This design was run with modified .lib files in place of the original ASAP7 PDK's. Gate delays, capacitances and power were changed (see the excerpt below), so these are not the results of the original ASAP7. The PDK's .lef, .gds and wire RC files are unchanged.

## src/rtl/rvsteel_gpio_irq.sv

```systemverilog
// GPIO controller with atomic clear/set/toggle, 2-flop input sync and
// per-pin edge-detect interrupts with sticky write-1-to-clear status.
module rvsteel_gpio_irq #(
  parameter int unsigned GPIO_WIDTH = 8
) (
  input  logic                  clock,
  input  logic                  reset_n,
  input  logic [5:0]            rw_address,
  output logic [31:0]           read_data,
  input  logic                  read_request,
  output logic                  read_response,
  input  logic [31:0]           write_data,
  input  logic [3:0]            write_strobe,
  input  logic                  write_request,
  output logic                  write_response,
  input  logic [GPIO_WIDTH-1:0] gpio_input,
  output logic [GPIO_WIDTH-1:0] gpio_oe,
  output logic [GPIO_WIDTH-1:0] gpio_output,
  output logic                  irq
);

  localparam int unsigned W = GPIO_WIDTH;

  localparam logic [3:0] REG_IN      = 4'd0;
  localparam logic [3:0] REG_OE      = 4'd1;
  localparam logic [3:0] REG_OUT     = 4'd2;
  localparam logic [3:0] REG_CLR     = 4'd3;
  localparam logic [3:0] REG_SET     = 4'd4;
  localparam logic [3:0] REG_TGL     = 4'd5;
  localparam logic [3:0] REG_RISE_EN = 4'd6;
  localparam logic [3:0] REG_FALL_EN = 4'd7;
  localparam logic [3:0] REG_STATUS  = 4'd8;

  logic [W-1:0] oe_q, oe_d;
  logic [W-1:0] out_q, out_d;
  logic [W-1:0] rise_en_q, rise_en_d;
  logic [W-1:0] fall_en_q, fall_en_d;
  logic [W-1:0] status_q, status_d;
  logic [W-1:0] sync1_q, sync2_q, prev_q;
  logic [31:0]  read_data_q, read_data_d;
  logic         read_response_q;
  logic         write_response_q;
  logic         irq_q;

  logic [3:0]   reg_idx_c;
  logic         aligned_c;
  logic [31:0]  byte_mask_c;
  logic [W-1:0] wmask_c;
  logic [W-1:0] keep_c;
  logic [W-1:0] w1c_c;
  logic [W-1:0] rise_c;
  logic [W-1:0] fall_c;

  assign reg_idx_c   = rw_address[5:2];
  assign aligned_c   = (rw_address[1:0] == 2'b00);
  assign byte_mask_c = {{8{write_strobe[3]}}, {8{write_strobe[2]}},
                        {8{write_strobe[1]}}, {8{write_strobe[0]}}};
  assign wmask_c     = W'(write_data & byte_mask_c);
  assign keep_c      = W'(~byte_mask_c);

  assign rise_c = sync2_q & ~prev_q & rise_en_q;
  assign fall_c = ~sync2_q & prev_q & fall_en_q;

  // Register writes; a new edge event overrides a same-cycle W1C of that bit
  always_comb begin
    oe_d      = oe_q;
    out_d     = out_q;
    rise_en_d = rise_en_q;
    fall_en_d = fall_en_q;
    w1c_c     = '0;
    if (write_request && aligned_c) begin
      case (reg_idx_c)
        REG_OE:      oe_d      = (oe_q & keep_c) | wmask_c;
        REG_OUT:     out_d     = (out_q & keep_c) | wmask_c;
        REG_CLR:     out_d     = out_q & ~wmask_c;
        REG_SET:     out_d     = out_q | wmask_c;
        REG_TGL:     out_d     = out_q ^ wmask_c;
        REG_RISE_EN: rise_en_d = (rise_en_q & keep_c) | wmask_c;
        REG_FALL_EN: fall_en_d = (fall_en_q & keep_c) | wmask_c;
        REG_STATUS:  w1c_c     = wmask_c;
        default:     ;
      endcase
    end
    status_d = (status_q & ~w1c_c) | rise_c | fall_c;
  end

  // Read mux; write-only, unmapped and unaligned addresses return zero
  always_comb begin
    read_data_d = read_data_q;
    if (read_request) begin
      read_data_d = '0;
      if (aligned_c) begin
        case (reg_idx_c)
          REG_IN:      read_data_d = 32'(sync2_q);
          REG_OE:      read_data_d = 32'(oe_q);
          REG_OUT:     read_data_d = 32'(out_q);
          REG_RISE_EN: read_data_d = 32'(rise_en_q);
          REG_FALL_EN: read_data_d = 32'(fall_en_q);
          REG_STATUS:  read_data_d = 32'(status_q);
          default:     read_data_d = '0;
        endcase
      end
    end
  end

  always_ff @(posedge clock or negedge reset_n) begin
    if (!reset_n) begin
      oe_q             <= '0;
      out_q            <= '0;
      rise_en_q        <= '0;
      fall_en_q        <= '0;
      status_q         <= '0;
      sync1_q          <= '0;
      sync2_q          <= '0;
      prev_q           <= '0;
      read_data_q      <= '0;
      read_response_q  <= 1'b0;
      write_response_q <= 1'b0;
      irq_q            <= 1'b0;
    end else begin
      oe_q             <= oe_d;
      out_q            <= out_d;
      rise_en_q        <= rise_en_d;
      fall_en_q        <= fall_en_d;
      status_q         <= status_d;
      sync1_q          <= gpio_input;
      sync2_q          <= sync1_q;
      prev_q           <= sync2_q;
      read_data_q      <= read_data_d;
      read_response_q  <= read_request;
      write_response_q <= write_request;
      irq_q            <= |status_d;
    end
  end

  assign read_data      = read_data_q;
  assign read_response  = read_response_q;
  assign write_response = write_response_q;
  assign gpio_oe        = oe_q;
  assign gpio_output    = out_q;
  assign irq            = irq_q;

endmodule

```

## config.mk

```make
export PLATFORM = asap7
export DESIGN_NAME = rvsteel_gpio_irq
export DESIGN_NICKNAME = d
export VERILOG_FILES = /design/src/rtl/rvsteel_gpio_irq.sv
export SDC_FILE = /design/constraint.sdc
export NUM_CORES = 1
export LEC_CHECK = 0
export ABC_AREA = 1
export BUFFER_PORTS_ARGS = -buffer_cell BUFx3_ASAP7_75t_R
export CAP_MARGIN = 30
export CORE_ASPECT_RATIO = 1.4
export CORE_MARGIN = 2
export CORE_UTILIZATION = 51
export CORNER = TC
export CTS_BUF_LIST = BUFx8_ASAP7_75t_R
export DETAILED_ROUTE_END_ITERATION = 10
export HOLD_SLACK_MARGIN = 10.0
export PLACE_DENSITY_LB_ADDON = 0.05
export SKIP_LAST_GASP = 1
export SLEW_MARGIN = 20
export SYNTH_ARGS = -nofsm -noshare
export SYNTH_HDL_FRONTEND = slang
export SYNTH_SLANG_ARGS = --single-unit
export TC_NLDM_LIB_FILES = /design/modified/asap7sc7p5t_AO_RVT_TT_nldm_211120.lib /design/modified/asap7sc7p5t_INVBUF_RVT_TT_nldm_220122.lib /design/modified/asap7sc7p5t_OA_RVT_TT_nldm_211120.lib /design/modified/asap7sc7p5t_SIMPLE_RVT_TT_nldm_211120.lib /design/modified/asap7sc7p5t_SEQ_RVT_TT_nldm_220123.lib
```

## constraint.sdc

```tcl
# times in ps, capacitances in fF
create_clock -name clock -period 120 [get_ports clock]
set_input_delay 18 -clock clock [delete_from_list [all_inputs] [get_ports clock]]
set_output_delay 18 -clock clock [all_outputs]
set_load 10 [all_outputs]
```

## asap7_excerpts/config.mk

```make
# From asap7/config.mk (excerpt)
# The design's config.mk overrides what is set with ?=.
export DONT_USE_CELLS          = *x1p*_ASAP7* *xp*_ASAP7*
export DONT_USE_CELLS          += SDF* ICG*
export PLACE_DENSITY ?= 0.60
export MIN_ROUTING_LAYER       ?= M2
export MIN_CLK_ROUTING_LAYER   ?= M4
export MAX_ROUTING_LAYER       ?= M7
```

## asap7_excerpts/tech.lef

```lef
# From asap7/lef/asap7_tech_1x_201209.lef (excerpt)
LAYER M2
  TYPE ROUTING ;
  DIRECTION HORIZONTAL ;
  WIDTH 0.018 ;
  PITCH 0.045 0.036 ;
END M2
LAYER M3
  TYPE ROUTING ;
  DIRECTION VERTICAL ;
  PITCH 0.036 ;
  WIDTH 0.018 ;
END M3
LAYER M4
  TYPE ROUTING ;
  DIRECTION HORIZONTAL ;
  PITCH 0.048 ;
  WIDTH 0.024 ;
END M4
LAYER M5
  TYPE ROUTING ;
  DIRECTION VERTICAL ;
  PITCH 0.048 ;
  WIDTH 0.024 ;
END M5
LAYER M6
  TYPE ROUTING ;
  DIRECTION HORIZONTAL ;
  PITCH 0.064 ;
  WIDTH 0.032 ;
END M6
LAYER M7
  TYPE ROUTING ;
  DIRECTION VERTICAL ;
  PITCH 0.064 ;
  WIDTH 0.032 ;
  TYPE ROUTING ;
  DIRECTION VERTICAL ;
END M7
# From asap7/lef/asap7sc7p5t_28_R_1x_220121a.lef (excerpt)
SITE asap7sc7p5t
  CLASS CORE ;
  SIZE 0.054 BY 0.270 ;
END asap7sc7p5t
```

## asap7_excerpts/setRC.tcl

```tcl
# From asap7/setRC.tcl (excerpt)
# kohm/um and fF/um, for estimates until the routed wires are extracted.
set_layer_rc -layer M2 -resistance 4.62311E-02 -capacitance 1.84542E-01
set_layer_rc -layer M3 -resistance 3.63251E-02 -capacitance 1.53955E-01
set_layer_rc -layer M4 -resistance 2.03083E-02 -capacitance 1.89434E-01
set_layer_rc -layer M5 -resistance 1.93005E-02 -capacitance 1.71593E-01
set_layer_rc -layer M6 -resistance 1.18619E-02 -capacitance 1.76146E-01
set_layer_rc -layer M7 -resistance 1.25311E-02 -capacitance 1.47030E-01
set_wire_rc -signal -resistance 3.23151E-02 -capacitance 1.73323E-01
set_wire_rc -clock -resistance 5.13971E-02 -capacitance 1.44549E-01
```

## asap7_excerpts/modified/cells.lib

```liberty
/* Modified .lib (not the original ASAP7 values) */
/* Excerpt of the modified library that the flow read. It holds, for a selection of cell families,
   the type with the most instances after synthesis (run 1). Some cells of the worst setup path
   after layout (run 1) are included. Some of that path's arcs have their delay table, with only the
   index points near the path's slews and loads. Further tables are examples, with their first few
   index points only. Units and nominal conditions, the same in each file, are given once. Other
   cells, attributes and tables are omitted. */
/* /design/modified/asap7sc7p5t_AO_RVT_TT_nldm_211120.lib (modified) */
library (asap7sc7p5t_AO_RVT_TT_nldm_211120) {
  delay_model : table_lookup;
  capacitive_load_unit (1,ff);
  leakage_power_unit : "1pW";
  time_unit : "1ps";
  voltage_unit : "1V";
  nom_voltage : 0.7;
  lu_table_template (delay_template_7x7_x1) {
    variable_1 : input_net_transition;
    variable_2 : total_output_net_capacitance;
  }
  cell (AO22x1_ASAP7_75t_R) {
    area : 0.13122;
    leakage_power () {
      value : 137.094;
    }
    pin (Y) {
      direction : output;
      function : "(A1 * A2) + (B1 * B2)";
      timing () {
        related_pin : "A1";
        timing_sense : positive_unate;
        timing_type : combinational;
        cell_rise (delay_template_7x7_x1) {
          index_1 ("5, 10, 20");
          index_2 ("0.72, 1.44, 2.88");
          values ( \
            "11.9087, 13.9423, 17.494", \
            "12.5796, 14.6117, 18.1634", \
            "13.8876, 15.915, 19.4683" \
          );
        }
      }
    }
    pin (A1) {
      direction : input;
      capacitance : 0.28743;
    }
    pin (A2) {
      direction : input;
      capacitance : 0.314604;
    }
    pin (B1) {
      direction : input;
      capacitance : 0.305638;
    }
    pin (B2) {
      direction : input;
      capacitance : 0.32605;
    }
  }
}
/* /design/modified/asap7sc7p5t_INVBUF_RVT_TT_nldm_220122.lib (modified) */
library (asap7sc7p5t_INVBUF_RVT_TT_nldm_211120) {
  lu_table_template (delay_template_7x7_x1) {
    variable_1 : input_net_transition;
    variable_2 : total_output_net_capacitance;
  }
  power_lut_template (power_template_7x7_x1) {
    variable_1 : input_transition_time;
    variable_2 : total_output_net_capacitance;
  }
  cell (BUFx2_ASAP7_75t_R) {
    area : 0.0729;
    leakage_power () {
      value : 186.904;
    }
    pin (Y) {
      direction : output;
      function : "A";
      internal_power () {
        related_pin : "A";
        rise_power (power_template_7x7_x1) {
          index_1 ("5, 10");
          index_2 ("1.44, 2.88, 5.76");
          values ( \
            "0.231145, 0.242198, 0.25218", \
            "0.226297, 0.236433, 0.247736" \
          );
        }
      }
    }
    pin (A) {
      direction : input;
      capacitance : 0.395366;
    }
  }
  cell (BUFx4f_ASAP7_75t_R) {
    area : 0.11664;
    pin (Y) {
      direction : output;
      function : "A";
      timing () {
        related_pin : "A";
        timing_sense : positive_unate;
        timing_type : combinational;
        cell_rise (delay_template_7x7_x1) {
          index_1 ("5, 10, 20");
          index_2 ("5.76, 11.52");
          values ( \
            "11.2405, 14.6842", \
            "12.236, 15.6838", \
            "14.0975, 17.5246" \
          );
        }
      }
    }
    pin (A) {
      direction : input;
      capacitance : 0.743101;
    }
  }
  cell (INVx1_ASAP7_75t_R) {
    area : 0.04374;
    leakage_power () {
      value : 43.485;
    }
    pin (Y) {
      direction : output;
      function : "!A";
      internal_power () {
        related_pin : "A";
        rise_power (power_template_7x7_x1) {
          index_1 ("5, 10, 20");
          index_2 ("0.72, 1.44");
          values ( \
            "0.195737, 0.200859", \
            "0.187142, 0.191973", \
            "0.184128, 0.187182" \
          );
        }
      }
    }
    pin (A) {
      direction : input;
      capacitance : 0.533138;
    }
  }
  cell (INVx2_ASAP7_75t_R) {
    area : 0.05832;
    pin (Y) {
      direction : output;
      function : "!A";
      timing () {
        related_pin : "A";
        timing_sense : negative_unate;
        timing_type : combinational;
        cell_rise (delay_template_7x7_x1) {
          index_1 ("10, 20, 40");
          index_2 ("1.44, 2.88");
          values ( \
            "6.95465, 9.39742", \
            "9.29939, 12.4481", \
            "12.4899, 16.8701" \
          );
        }
      }
    }
    pin (A) {
      direction : input;
      capacitance : 1.02582;
    }
  }
}
/* /design/modified/asap7sc7p5t_OA_RVT_TT_nldm_211120.lib (modified) */
library (asap7sc7p5t_OA_RVT_TT_nldm_211120) {
  lu_table_template (delay_template_7x7_x1) {
    variable_1 : input_net_transition;
    variable_2 : total_output_net_capacitance;
  }
  cell (OA21x2_ASAP7_75t_R) {
    area : 0.10206;
    leakage_power () {
      value : 266.733;
    }
    pin (Y) {
      direction : output;
      function : "(A1 * B) + (A2 * B)";
      timing () {
        related_pin : "A1";
        timing_sense : positive_unate;
        timing_type : combinational;
        cell_rise (delay_template_7x7_x1) {
          index_1 ("5, 10, 20");
          index_2 ("1.44, 2.88");
          values ( \
            "14.0934, 16.5575", \
            "15.1096, 17.572", \
            "17.3214, 19.7464" \
          );
        }
      }
    }
    pin (A1) {
      direction : input;
      capacitance : 0.554684;
    }
    pin (A2) {
      direction : input;
      capacitance : 0.584891;
    }
    pin (B) {
      direction : input;
      capacitance : 0.572654;
    }
  }
}
/* /design/modified/asap7sc7p5t_SIMPLE_RVT_TT_nldm_211120.lib (modified) */
library (asap7sc7p5t_SIMPLE_RVT_TT_nldm_211120) {
  lu_table_template (delay_template_7x7_x1) {
    variable_1 : input_net_transition;
    variable_2 : total_output_net_capacitance;
  }
  cell (AND2x4_ASAP7_75t_R) {
    area : 0.1458;
    leakage_power () {
      value : 416.406;
    }
    pin (Y) {
      direction : output;
      function : "(A * B)";
      timing () {
        related_pin : "A";
        timing_sense : positive_unate;
        timing_type : combinational;
        cell_rise (delay_template_7x7_x1) {
          index_1 ("5, 10");
          index_2 ("2.88, 5.76");
          values ( \
            "18.68, 22.2011", \
            "19.867, 23.3951" \
          );
        }
      }
    }
    pin (A) {
      direction : input;
      capacitance : 0.746659;
    }
    pin (B) {
      direction : input;
      capacitance : 0.720084;
    }
  }
  cell (NAND2x1_ASAP7_75t_R) {
    area : 0.08748;
    leakage_power () {
      value : 166.049;
    }
    pin (Y) {
      direction : output;
      function : "(!A) + (!B)";
      timing () {
        related_pin : "A";
        timing_sense : negative_unate;
        timing_type : combinational;
        cell_rise (delay_template_7x7_x1) {
          index_1 ("5, 10");
          index_2 ("0.72, 1.44");
          values ( \
            "7.26397, 9.33891", \
            "8.46475, 10.6078" \
          );
        }
      }
    }
    pin (A) {
      direction : input;
      capacitance : 0.683226;
    }
    pin (B) {
      direction : input;
      capacitance : 0.683328;
    }
  }
  cell (NOR2x1_ASAP7_75t_R) {
    area : 0.08748;
    leakage_power () {
      value : 141.969;
    }
    pin (Y) {
      direction : output;
      function : "(!A * !B)";
      timing () {
        related_pin : "A";
        timing_sense : negative_unate;
        timing_type : combinational;
        cell_rise (delay_template_7x7_x1) {
          index_1 ("5, 10, 20");
          index_2 ("0.72, 1.44, 2.88");
          values ( \
            "5.41275, 7.04902, 10.2725", \
            "6.28966, 7.93885, 11.1791", \
            "7.68195, 9.51706, 12.7747" \
          );
        }
      }
    }
    pin (A) {
      direction : input;
      capacitance : 1.02139;
    }
    pin (B) {
      direction : input;
      capacitance : 1.03752;
    }
  }
  cell (OR3x2_ASAP7_75t_R) {
    area : 0.10206;
    leakage_power () {
      value : 134.898;
    }
    pin (Y) {
      direction : output;
      function : "(A) + (B) + (C)";
      timing () {
        related_pin : "A";
        timing_sense : positive_unate;
        timing_type : combinational;
        cell_rise (delay_template_7x7_x1) {
          index_1 ("5, 10, 20");
          index_2 ("1.44, 2.88");
          values ( \
            "9.51142, 11.5244", \
            "10.6053, 12.6142", \
            "12.6356, 14.6451" \
          );
        }
      }
    }
    pin (A) {
      direction : input;
      capacitance : 0.609204;
    }
    pin (B) {
      direction : input;
      capacitance : 0.567645;
    }
    pin (C) {
      direction : input;
      capacitance : 0.597884;
    }
  }
  cell (TIEHIx1_ASAP7_75t_R) {
    area : 0.04374;
    leakage_power () {
      value : 1.37663;
    }
    pin (H) {
      direction : output;
      function : "1";
    }
  }
}
/* /design/modified/asap7sc7p5t_SEQ_RVT_TT_nldm_220123.lib (modified) */
library (asap7sc7p5t_SEQ_RVT_TT_nldm_220123) {
  lu_table_template (delay_template_7x7) {
    variable_1 : input_net_transition;
    variable_2 : total_output_net_capacitance;
  }
  power_lut_template (passive_power_template_7x1) {
    variable_1 : input_transition_time;
  }
  cell (DFFASRHQNx1_ASAP7_75t_R) {
    area : 0.37908;
    leakage_power () {
      value : 432.832;
    }
    pin (QN) {
      direction : output;
      function : "IQN";
      timing () {
        related_pin : "CLK";
        timing_sense : non_unate;
        timing_type : rising_edge;
        cell_fall (delay_template_7x7) {
          index_1 ("5, 10, 20");
          index_2 ("0.72, 1.44, 2.88, 5.76");
          values ( \
            "37.6677, 41.8558, 48.3956, 58.0646", \
            "38.9, 43.0977, 49.6407, 59.3096", \
            "41.3173, 45.5162, 52.0605, 61.7311" \
          );
        }
      }
    }
    pin (CLK) {
      direction : input;
      capacitance : 0.351803;
      internal_power () {
        when : "(!D * !RESETN * !SETN * !QN)";
        rise_power (passive_power_template_7x1) {
          index_1 ("5, 10, 20");
          values ( \
            "0.477955, 0.472753, 0.464018" \
          );
        }
      }
    }
    pin (D) {
      direction : input;
      capacitance : 0.426876;
    }
    pin (RESETN) {
      direction : input;
      capacitance : 0.56224;
    }
    pin (SETN) {
      direction : input;
      capacitance : 0.820382;
    }
    ff (IQN,IQNN) {
      clear : "!SETN";
      clocked_on : "CLK";
      next_state : "!D";
      preset : "!RESETN";
    }
  }
}
```

Results with the modified .lib:
# Cells and area after synthesis (run 1), for the excerpt's cell types
# synth_cell_usage
cell_type,n,total_area_um2
INVx1,82,3.587
DFFASRHQNx1,75,28.431
BUFx2,52,3.791
NAND2x1,37,3.237
NOR2x1,35,3.062
AO22x1,24,3.149
OA21x2,15,1.531
AND2x4,1,0.146
OR3x2,1,0.102
INVx2,1,0.058
TIEHIx1,1,0.044
types not in the excerpt (11),86,11.372
all cells,410,58.510

# Worst setup path after layout (run 1), arc by arc
# With extracted wires. A load is pins plus wire; the timer also models wire resistance, so a delay can differ from the table's value at that load.
# layout_launch
kind,reg-to-output
launch_clk_at_ps,27.7
# layout_arcs
cell_type,pins,edge_in_out,wire_delay_in_ps,input_slew_ps,fanout,load_cap_fF,arc_delay_ps
DFFASRHQNx1,CLK -> QN,rise -> fall,0.0,8.5,2,1.70,43.8
INVx2,A -> Y,fall -> rise,0.1,21.6,3,2.58,12.0
BUFx4f,A -> Y,rise -> rise,0.3,14.1,1,10.15,15.0
# layout_capture
arrival_ps,100.0
required_ps,102.0
slack_ps,2.0

Results with the modified .lib:
==> key figures, run 1 <==
Logic synthesis
  • Ranking of synthesized cells by area: DFFASRHQNx1, BUFx2, INVx1, AOI22x1, NAND2x1
  • Sequential area share after synthesis: 0.486
  • Yosys reg bits: 75
  • Synth cell types: 22
  • Post-Synthesis Cells: around 400
  • Syn Std Cell Area: 58.5 um2
  • Syn_area_per_cell: 0.143 um2
  • Share of Yosys cell area claimed by the top area cell type: 0.486
  • Largest area contributor in the netlist: DFFASRHQNx1
  • Yosys Warn Count: 1

Worst setup path
  • CP peak stage delay: around 44 ps
  • Kind of critical path: flop to primary output
  • Slowest CP cell: DFFASRHQNx1
  • CP Max Fanout: 3
  • Critical path arrival: 100 ps
  • Reg-to-reg setup timing slack: 11 ps
  • CP required: slightly above 100 ps
  • CP Capture Type: primary output
  • Worst path cell trace: INVx2 > BUFx4f
  • Crit start category: flop

Power
  • Internal power: 1.84 mW
  • Clock Power Share: 0.272
  • Total power draw: 2.41 mW
  • Worst IR Drop VDD: 0.00837 V
  • Seq pwr share: 0.474
  • Switching power share of the total: 0.235
  • Power per Cell Area: 31200 nW/um2
  • Comb pwr share: 0.254
  • P_leak: between 80 and 90 nW
  • Net Switching: 0.567 mW

STA
  • Final period util: 0.984
  • Final setup vio count: 0
  • Setup ws final: 1.96 ps
  • Final Max Tran Viols: 0
  • Final Hold Viols: 0
  • Clock skew: 1.69 ps
  • Slew Limit Headroom: 0.738
  • Worst Tran Pin Value: approximately 84 ps
  • F_max: between 8000 and 9000 MHz
  • Final worst path period need: ~120 ps

Place
  • DP Cell Count: 641
  • GPL Wtd Cong: about 0.55
  • DP Worst Slack: 2.17 ps
  • HPWL after DPL: 970 um
  • # port buffers: 53

Die
  • Die Ht: 16.7 um
  • Core area: 111 um2
  • Rows: between 40 and 50
  • Die width: 13.1 um
  • Initial core utilization: 0.526
  • Die area: between 200 and 250 um2
  • I/O pins: 105

CTS
  • Clock Tree Buf Depth: 2
  • Clock slew at reported path FFs: 8 ps
  • CTS tree: done
  • CTS buffer count: 9
  • CTS root buffer: BUFx8
  • H-tree depth: 3
  • Worst skew pair latency: between 20 and 30 ps
  • CTS Sinks: 75

Drt
  • Total Wirelength: approximately 1.3 mm
  • Drt drc: 0
  • M3 wire length: 652 um
  • DRT antenna net count: 0
  • Drt pass-1 iters: 3
  • DR vias/cell: 5.74
  • WL per Instance: 1.78 um
  • Vias after detailed routing: around 4k
  • Initial DRC Count: between 100 and 150
  • M2 WL: 438 um
  • WL M4: 129 um

Global routing
  • Vias in the first global route: 3868
  • First-pass GRT wire length: 1.97 mm
  • Overall Global Routing Usage: 0.0715
  • Grt total ovfl: 0
  • Largest net degree at the start of global routing: 36

Final layout
  • Share of cells above drive strength 1: 0.347
  • Final Net Count: 667
  • Commonest non-fill, non-tap cells in the layout: BUFx3, DFFASRHQNx1, TIEHIx1, INVx1, NAND2x1
  • Core Util, Final: 0.693
  • Antenna cell count: 0
  • Final std cells w/o fill: 709
  • Commonest non-fill, non-tap cell in the layout: BUFx3
  • Synth-to-Final Area Change: 31.9%

Outcome
  • Status: finished, final reports clean

Run
  • Max_cap viols: 0

Min path
  • Tightest Hold Check Type: primary input to flop
-- per-stage QoR --
step	TNS (ps)	instance area [um2]	hold WS, ps
after floorplan	0	63.0	2.76
after global placement	0	70.5	18.5
after detailed placement	0	70.5	18.6
after CTS	0	75.8	12.7
after global routing	-0.261	77.2	13.6
final	0	77.2	13.2
-- routing by layer --
layer | part of all wire | track usage
M2 | 0.35 | 0.150
M3 | 0.52 | 0.148
M4 | 0.10 | 0.0314
M5 | 0.032 | 0.0192
M6 | 0 | 0
M7 | 0 | 0
-- timing repair --
item / CTS / global route
setup endpoints to repair: 6 / 13
gates resized for setup: 5 / 5
hold buffers: 34 / 0
setup buffers: 5 / 14
endpoints found under the hold margin: 54 / 0
-- worst paths after layout --
check / from / endpoint / cells after the start
max: gpio_output[2]$_DFFE_PN0P_ / gpio_output[2] / 2
min reg2reg: sync1_q[2]$_DFF_PN0_ / sync2_q[2]$_DFF_PN0_ / 1
min in group asynchronous: reset_n / sync2_q[3]$_DFF_PN0_ / 5
min: read_request / read_data[1]$_DFFE_PN0P_ / 3
max in group asynchronous: reset_n / prev_q[4]$_DFF_PN0_ / 5
max reg2reg: fall_en_q[4]$_DFFE_PN0P_ / irq$_DFF_PN0_ / 7
-- worst max-delay path, delay by kind of cell, from the launching register on --
family	cells	cell delay [ps]
buffers and inverters	2	27
DFF	1	44
-- cells by family after synthesis --
group                  count (synthesis)  synth area share
AOI/OAI and AO/OA                    112             0.248
and+or+nand+nor                       81             0.128
other                                  2           0.00150
DFF                                   75             0.486
buffers and inverters                140             0.137
-- area by class of cell --
type                            instances  area [um2]
Multi-Input combinational cell        193        22.0
Sequential cell                        75        28.4
Tap cell                               92        2.68
Clock buffer                           11        1.92
Inverter                               83        3.88
Timing Repair Buffer                  152        13.6
Clock inverter                          4       0.292
Tie cell                               99        4.33
Fill cell                             614        34.2
-- power groups by stage --
stage	logic, mW	registers, mW	clock network [mW]
2_1_floorplan	0.408	1.15	0
3_3_place_gp	0.509	1.15	0
3_5_place_dp	0.512	1.16	0
4_1_cts	0.562	1.14	0.661
5_1_grt	0.634	1.14	0.686
6_report	0.612	1.14	0.656
-- cells in the mapped netlist, drive strengths merged --
cell        n
AOI22      23
OR3         2
AND2        1
NAND2      42
DFFASRHQN  75
BUF        57
TIEHI       1
OR4         1
OA21       15
NOR2       35
TIELO       1
AOI21      24
AO31        8
AO22       24
OAI21       9
AO21        9
INV        83
-- registers in the layout, indices dropped and copies added, names as in the netlist --
register / cells
read_data: 8
rise_en_q: 8
gpio_output: 8
gpio_oe: 8
prev_q: 8
write_response: 1
irq: 1
sync2_q: 8
fall_en_q: 8
read_response: 1
sync1_q: 8
status_q: 8
Power figures use the tool's default switching activity.
==> run 2, diff against run 1 <==
CORE_UTILIZATION = 61   (was 51)
GPL_TIMING_DRIVEN = 0   (was unset)
clock period = 140 ps   (was 120 ps; I/O delays follow)
Results with the modified .lib:
==> run 2 against run 1 <==
Against the previous run: worst setup slack better by 10 ps; clock power down 26%; sequential share of layout area rose by 1.7 points; critical path type unchanged.
==> key figures, run 2 (synthesized netlist as in run 1, its figures left out) <==
Min path
  • Hold Path Cell Cnt: 3 (unchanged)
  • Tightest Hold Check Type: primary input to flop
  • Worst Hold Path EP: read_response$_DFF_PN0_
  • Hold path startpoint: read_request

Global routing
  • Overall Global Routing Usage: 0.0823 (+0.0108)
  • First-pass GRT wire length: 2.00 mm (+1.7%)
  • Grt total ovfl: 0 (unchanged)
  • Vias in the first global route: 3872 (+0.10%)
  • Largest net degree at the start of global routing: 76 (+110%)

Place
  • HPWL after DPL: 910 um (-6.1%)
  • GPL Wtd Cong: 0.541 (-0.93%)
  • DP Worst Slack: -6.92 ps (-9.09 ps)
  • # port buffers: 50 (-5.7%)

CTS
  • CTS Hold Bufs: 29 (-15%)
  • Worst skew pair latency: 28 ps (about the same)
  • Setup Buffers After CTS: 0 (-5)
  • Clock Tree Buf Depth: 2 (unchanged)
  • CTS Sinks: 75 (unchanged)
  • CTS buffer count: 9 (unchanged)
  • CTS root buffer: BUFx8
  • PostCTS Resize Cnt: 0 (-5)
  • Clock slew at reported path FFs: 8 ps (about the same)
  • H-tree depth: 3 (unchanged)
  • CTS tree: done

Final layout
  • Commonest non-fill, non-tap cells in the layout: INVx1, BUFx2, DFFASRHQNx1, TIEHIx1, BUFx3
  • Share of cells above drive strength 1: 0.299 (-0.0483)
  • Commonest non-fill, non-tap cell in the layout: INVx1
  • # fillers: 464 (-24%)
  • Antenna cell count: 0 (unchanged)
  • Synth-to-Final Area Change: 25.9%
  • Final Net Count: 652 (-2.2%)

Worst setup path
  • CP startpoint: gpio_output[0]$_DFFE_PN0P_
  • Reg-to-reg setup timing slack: 18 ps (+7 ps)
  • Kind of critical path: flop to primary output
  • Worst path cell trace: INVx1 > BUFx3
  • CP required: 119 ps (+17 ps)
  • Critical path arrival: 107 ps (+7 ps)
  • CP Max Fanout: 3 (unchanged)
  • Crit start category: flop
  • Worst R2R Path Depth: 6 (-1)
  • CP Capture Type: primary output
  • FF-to-FF Start: sync2_q[6]$_DFF_PN0_
  • R2r endpoint: irq$_DFF_PN0_
  • Slowest CP cell: DFFASRHQNx1
  • CP peak stage delay: 42 ps (-2 ps)

Drt
  • WL per Instance: 1.82 um (+2.4%)
  • Initial DRC Count: 153 (+47%)
  • Drt pass-1 iters: 4 (+1)
  • DR vias/cell: 5.99 (+4.4%)
  • M3 wire length: 638 um (-2.1%)
  • Drt drc: 0 (unchanged)
  • Top routing layer in use: M5
  • M2 WL: 387 um (-12%)
  • WL M4: 172 um (+33%)
  • Vias after detailed routing: 4118 (+1.2%)
  • Total Wirelength: 1.25 mm (-0.79%)
  • DRT antenna net count: 0 (unchanged)

STA
  • Final setup vio count: 0 (unchanged)
  • Final worst path period need: 128 ps
  • RSZ-0062 raised after global routing: false
  • Final Hold Viols: 0 (unchanged)
  • Final Max Tran Viols: 0 (unchanged)
  • F_max: 7820 MHz
  • Setup ws final: 12.2 ps (+10.2 ps)
  • Worst Tran Pin Value: 129 ps (+45.5 ps)
  • Clock skew: 1.34 ps (-0.355 ps)
  • Slew Limit Headroom: 0.596 (-0.142)
  • Final period util: 0.913

Power
  • Total power draw: 1.93 mW (-20%)
  • P_leak: 72.9 nW (-10%)
  • Power per Cell Area: 26200 nW/um2 (-16%)
  • Worst IR Drop VDD: 0.0121 V (+45%)

Die
  • Die width: 12.3 um (-5.9%)
  • Rows: 42 (-8.7%)
  • Die Ht: 15.6 um (-6.5%)
  • Die area: 191 um2 (-12%)
  • Initial core utilization: 0.629 (+0.103)
  • Core area: 93.1 um2 (-16%)
  • I/O pins: 105 (unchanged)

Outcome
  • Status: finished, final reports clean

Run
  • Max_cap viols: 0 (unchanged)
run 2: changes by cell type in the layout (fill, tap and decap cells not counted), sizes merged:
cell	before	now
BUF	163	146
INV	87	90
run 2: final cells by class:
cell class	count	area [um2]	area share
plain buffers	57	4.34	0.0590
clock buffers	9	1.57	0.0214
clock inverters	7	0.350	0.00475
inverters	83	3.65	0.0495
multi-input cells	193	22.0	0.299
flip-flops and latches	75	28.4	0.386
well taps	84	2.45	0.0332
tie cells	99	4.33	0.0588
repair buffers	80	6.56	0.0890
run 2: worst max path at each step:
| stage | endpoint | slack (ps) |
|---|---|---|
| 3_5_place_dp | fall_en_q[3]$_DFFE_PN0P_ | -7 |
| 3_3_place_gp | fall_en_q[6]$_DFFE_PN0P_ | -7 |
| 4_1_cts | gpio_output[0] | 13 |
| 5_1_grt | gpio_output[3] | 9 |
| 6_report | gpio_output[0] | 12 |
| 2_1_floorplan | gpio_output[5]$_DFFE_PN0P_ | 12 |
run 2: per-stage QoR:
step	area [um2]	hold WS (ps)	util	setup TNS, ps	cells
6_report	73.7	10.8	0.792	0	687
3_5_place_dp	69.6	21.5	0.747	-85.1	641
4_1_cts	73.6	10.5	0.791	0	686
2_1_floorplan	62.8	5.76	-	0	507
3_3_place_gp	69.6	21.5	0.747	-72.9	641
5_1_grt	73.7	10.4	0.792	0	687
run 2: worst max-delay path, delay by kind of cell (launching register included):
| kind | cells | cell delay, ps |
|---|---|---|
| flip-flops | 1 | 42 |
| buffers and inverters | 2 | 36 |
run 2: metal layers:
layer / GRT usage / vias up
M6: 0 / 0
M3: 0.169 / 320
M2: 0.168 / 2200
M4: 0.0399 / 59
M7: 0 / -
M1: - / 1539
M5: 0.0257 / 0
run 2: power by group:
| part | internal [mW] | switching (mW) |
|---|---|---|
| logic | 0.200 | 0.263 |
| registers | 0.954 | 0.0236 |
| clock network | 0.308 | 0.177 |
| total | 1.46 | 0.465 |
==> run 3, diff against run 2 <==
CORE_ASPECT_RATIO = 1.5   (was 1.4)
Results with the modified .lib:
==> run 3 against run 2 <==
Against the previous run: register-to-register slack got worse by 3 ps; critical path depth stayed put; core utilization grew 0.93 points; sequential power barely moved; wire length is 1.3% higher; clock-buffer cell count unchanged; via count decreased by 0.44%; die area increased by 0.26%; clock power rose by 3%; design area is 0.18% higher; critical path type unchanged; critical endpoint unchanged.
==> key figures, run 3 (synthesized netlist as in run 1, its figures left out) <==
Die
  • Die width: 12.0 um (-2.3%)
  • Rows: 43 (+2.4%)
  • Die Ht: 16.0 um (+2.6%)
  • Die area: 192 um2 (+0.26%)
  • Core area: 92.2 um2 (-0.99%)
  • Initial core utilization: 0.635 (+0.00627)
  • I/O pins: 105 (unchanged)

CTS
  • CTS buffer count: 9 (unchanged)
  • CTS Sinks: 75 (unchanged)
  • PostCTS Resize Cnt: 0 (unchanged)
  • CTS tree: done
  • CTS root buffer: BUFx8
  • H-tree depth: 3 (unchanged)
  • Worst skew pair latency: 29 ps (about the same)
  • Clock slew at reported path FFs: 8 ps (about the same)
  • Clock Tree Buf Depth: 2 (unchanged)

Power
  • Worst IR Drop VDD: 0.0123 V (+1.1%)
  • Total power draw: 1.94 mW (+0.69%)
  • P_leak: 73.0 nW (+0.15%)
  • Power per Cell Area: 26300 nW/um2 (+0.51%)

Drt
  • Vias after detailed routing: 4100 (-0.44%)
  • WL per Instance: 1.84 um (+0.99%)
  • DR vias/cell: 5.95 (-0.73%)
  • Total Wirelength: 1.27 mm (+1.3%)
  • DRT antenna net count: 0 (unchanged)
  • Drt pass-1 iters: 4 (unchanged)
  • Initial DRC Count: 91 (-41%)
  • Drt drc: 0 (unchanged)

Worst setup path
  • CP required: 119 ps (about the same)
  • FF-to-FF Start: sync2_q[4]$_DFF_PN0_
  • CP startpoint: gpio_output[0]$_DFFE_PN0P_
  • Crit start category: flop
  • CP Max Fanout: 3 (unchanged)
  • Kind of critical path: flop to primary output
  • CP Capture Type: primary output
  • Critical path arrival: 107 ps (about the same)

Global routing
  • Largest net degree at the start of global routing: 76 (unchanged)
  • Grt total ovfl: 0 (unchanged)
  • Vias in the first global route: 3926 (+1.4%)
  • First-pass GRT wire length: 2.00 mm (-0.20%)
  • Overall Global Routing Usage: 0.0809 (-0.00143)

STA
  • Setup ws final: 12.4 ps (+0.249 ps)
  • Setup TNS: 0 ps (unchanged)
  • RSZ-0062 raised after global routing: false
  • Fin Hold WS: 11.6 ps (+0.783 ps)
  • Final setup vio count: 0 (unchanged)
  • Worst Tran Pin Value: 124 ps (-5.27 ps)
  • Slew Limit Headroom: 0.612 (+0.0165)
  • Clock skew: 1.94 ps (+0.605 ps)
  • F_max: 7840 MHz (+0.19%)
  • Final Max Tran Viols: 0 (unchanged)
  • Final worst path period need: 128 ps (-0.249 ps)
  • Final Hold Viols: 0 (unchanged)
  • Final period util: 0.911 (-0.00178)

Final layout
  • Commonest non-fill, non-tap cell in the layout: INVx1
  • Antenna cell count: 0 (unchanged)
  • Share of cells above drive strength 1: 0.303 (+0.00498)
  • Synth-to-Final Area Change: 26.2%
  • Final Net Count: 652 (unchanged)
  • Final std cells w/o fill: 689 (+0.29%)
  • # fillers: 459 (-1.1%)
  • Commonest non-fill, non-tap cells in the layout: INVx1, BUFx2, DFFASRHQNx1, TIEHIx1, BUFx3

Place
  • DP Worst Slack: -9.20 ps (-2.28 ps)
  • DP Cell Count: 643 (+0.31%)
  • GPL Wtd Cong: 0.543 (+0.43%)
  • # port buffers: 50 (unchanged)
  • HPWL after DPL: 926 um (+1.7%)

Outcome
  • Status: finished, final reports clean

Min path
  • Tightest Hold Check Type: primary input to flop
  • Hold path startpoint: read_request

Run
  • Max_cap viols: 0 (unchanged)
run 3: cell types whose count changed in the layout (fill, tap and decap cells not counted):
cell	previous run	this run
INVx2	4	5
INVx3	0	2
INVx1	86	83
run 3: stage by stage:
stage | util | cell area [um2]
after global placement | 0.756 | 69.6
after global routing | 0.801 | 73.8
final | 0.801 | 73.8
after CTS | 0.801 | 73.8
after floorplan | - | 62.8
after detailed placement | 0.756 | 69.6
run 3: cell type report:
type	instances	area, um2	area share
Multi-Input combinational cell	193	22.0	0.298
Inverter	83	3.65	0.0494
Timing Repair Buffer	80	6.56	0.0889
Clock inverter	7	0.423	0.00573
Tap cell	86	2.51	0.0340
Buffer	57	4.34	0.0589
Sequential cell	75	28.4	0.385
Clock buffer	9	1.57	0.0213
Tie cell	99	4.33	0.0587
run 3: final timing paths:
kind,end,slack [ps],cells after the start
max in group asynchronous,status_q[5]$_DFF_PN0_,92,2
min in group asynchronous,read_data[2]$_DFFE_PN0P_,13,2
hold / removal,read_response$_DFF_PN0_,12,3
hold reg to reg,sync2_q[4]$_DFF_PN0_,33,1
setup reg to reg,irq$_DFF_PN0_,15,6
setup / recovery,gpio_output[0],12,2
run 3: worst max-delay path: stages (launching register included):
cell and delay (ps):
DFFASRHQNx1 42, INVx1 16, BUFx3 19
run 3: layer usage:
| metal | global-route usage | up-vias | share of wire | routed length, um |
|---|---|---|---|---|
| M1 | - | 1539 | - | - |
| M4 | 0.0306 | 62 | 0.11 | 139 |
| M7 | 0 | - | 0 | 0 |
| M2 | 0.162 | 2234 | 0.32 | 409 |
| M6 | 0 | 0 | 0 | 0 |
| M5 | 0.0268 | 0 | 0.040 | 51 |
| M3 | 0.174 | 265 | 0.53 | 666 |
run 3: repair_timing:
action | 4_1_cts | 5_1_grt
hold endpoints to repair | 15 | 0
endpoints found under the setup margin | 0 | 0
hold buffers | 30 | 0
setup buffers | 0 | 0
run 3: report_power, final:
group	switching [mW]	internal, mW	leakage (nW)
sequential	0.0239	0.954	19.2
clock	0.184	0.315	3.27
combinational	0.264	0.200	50.5
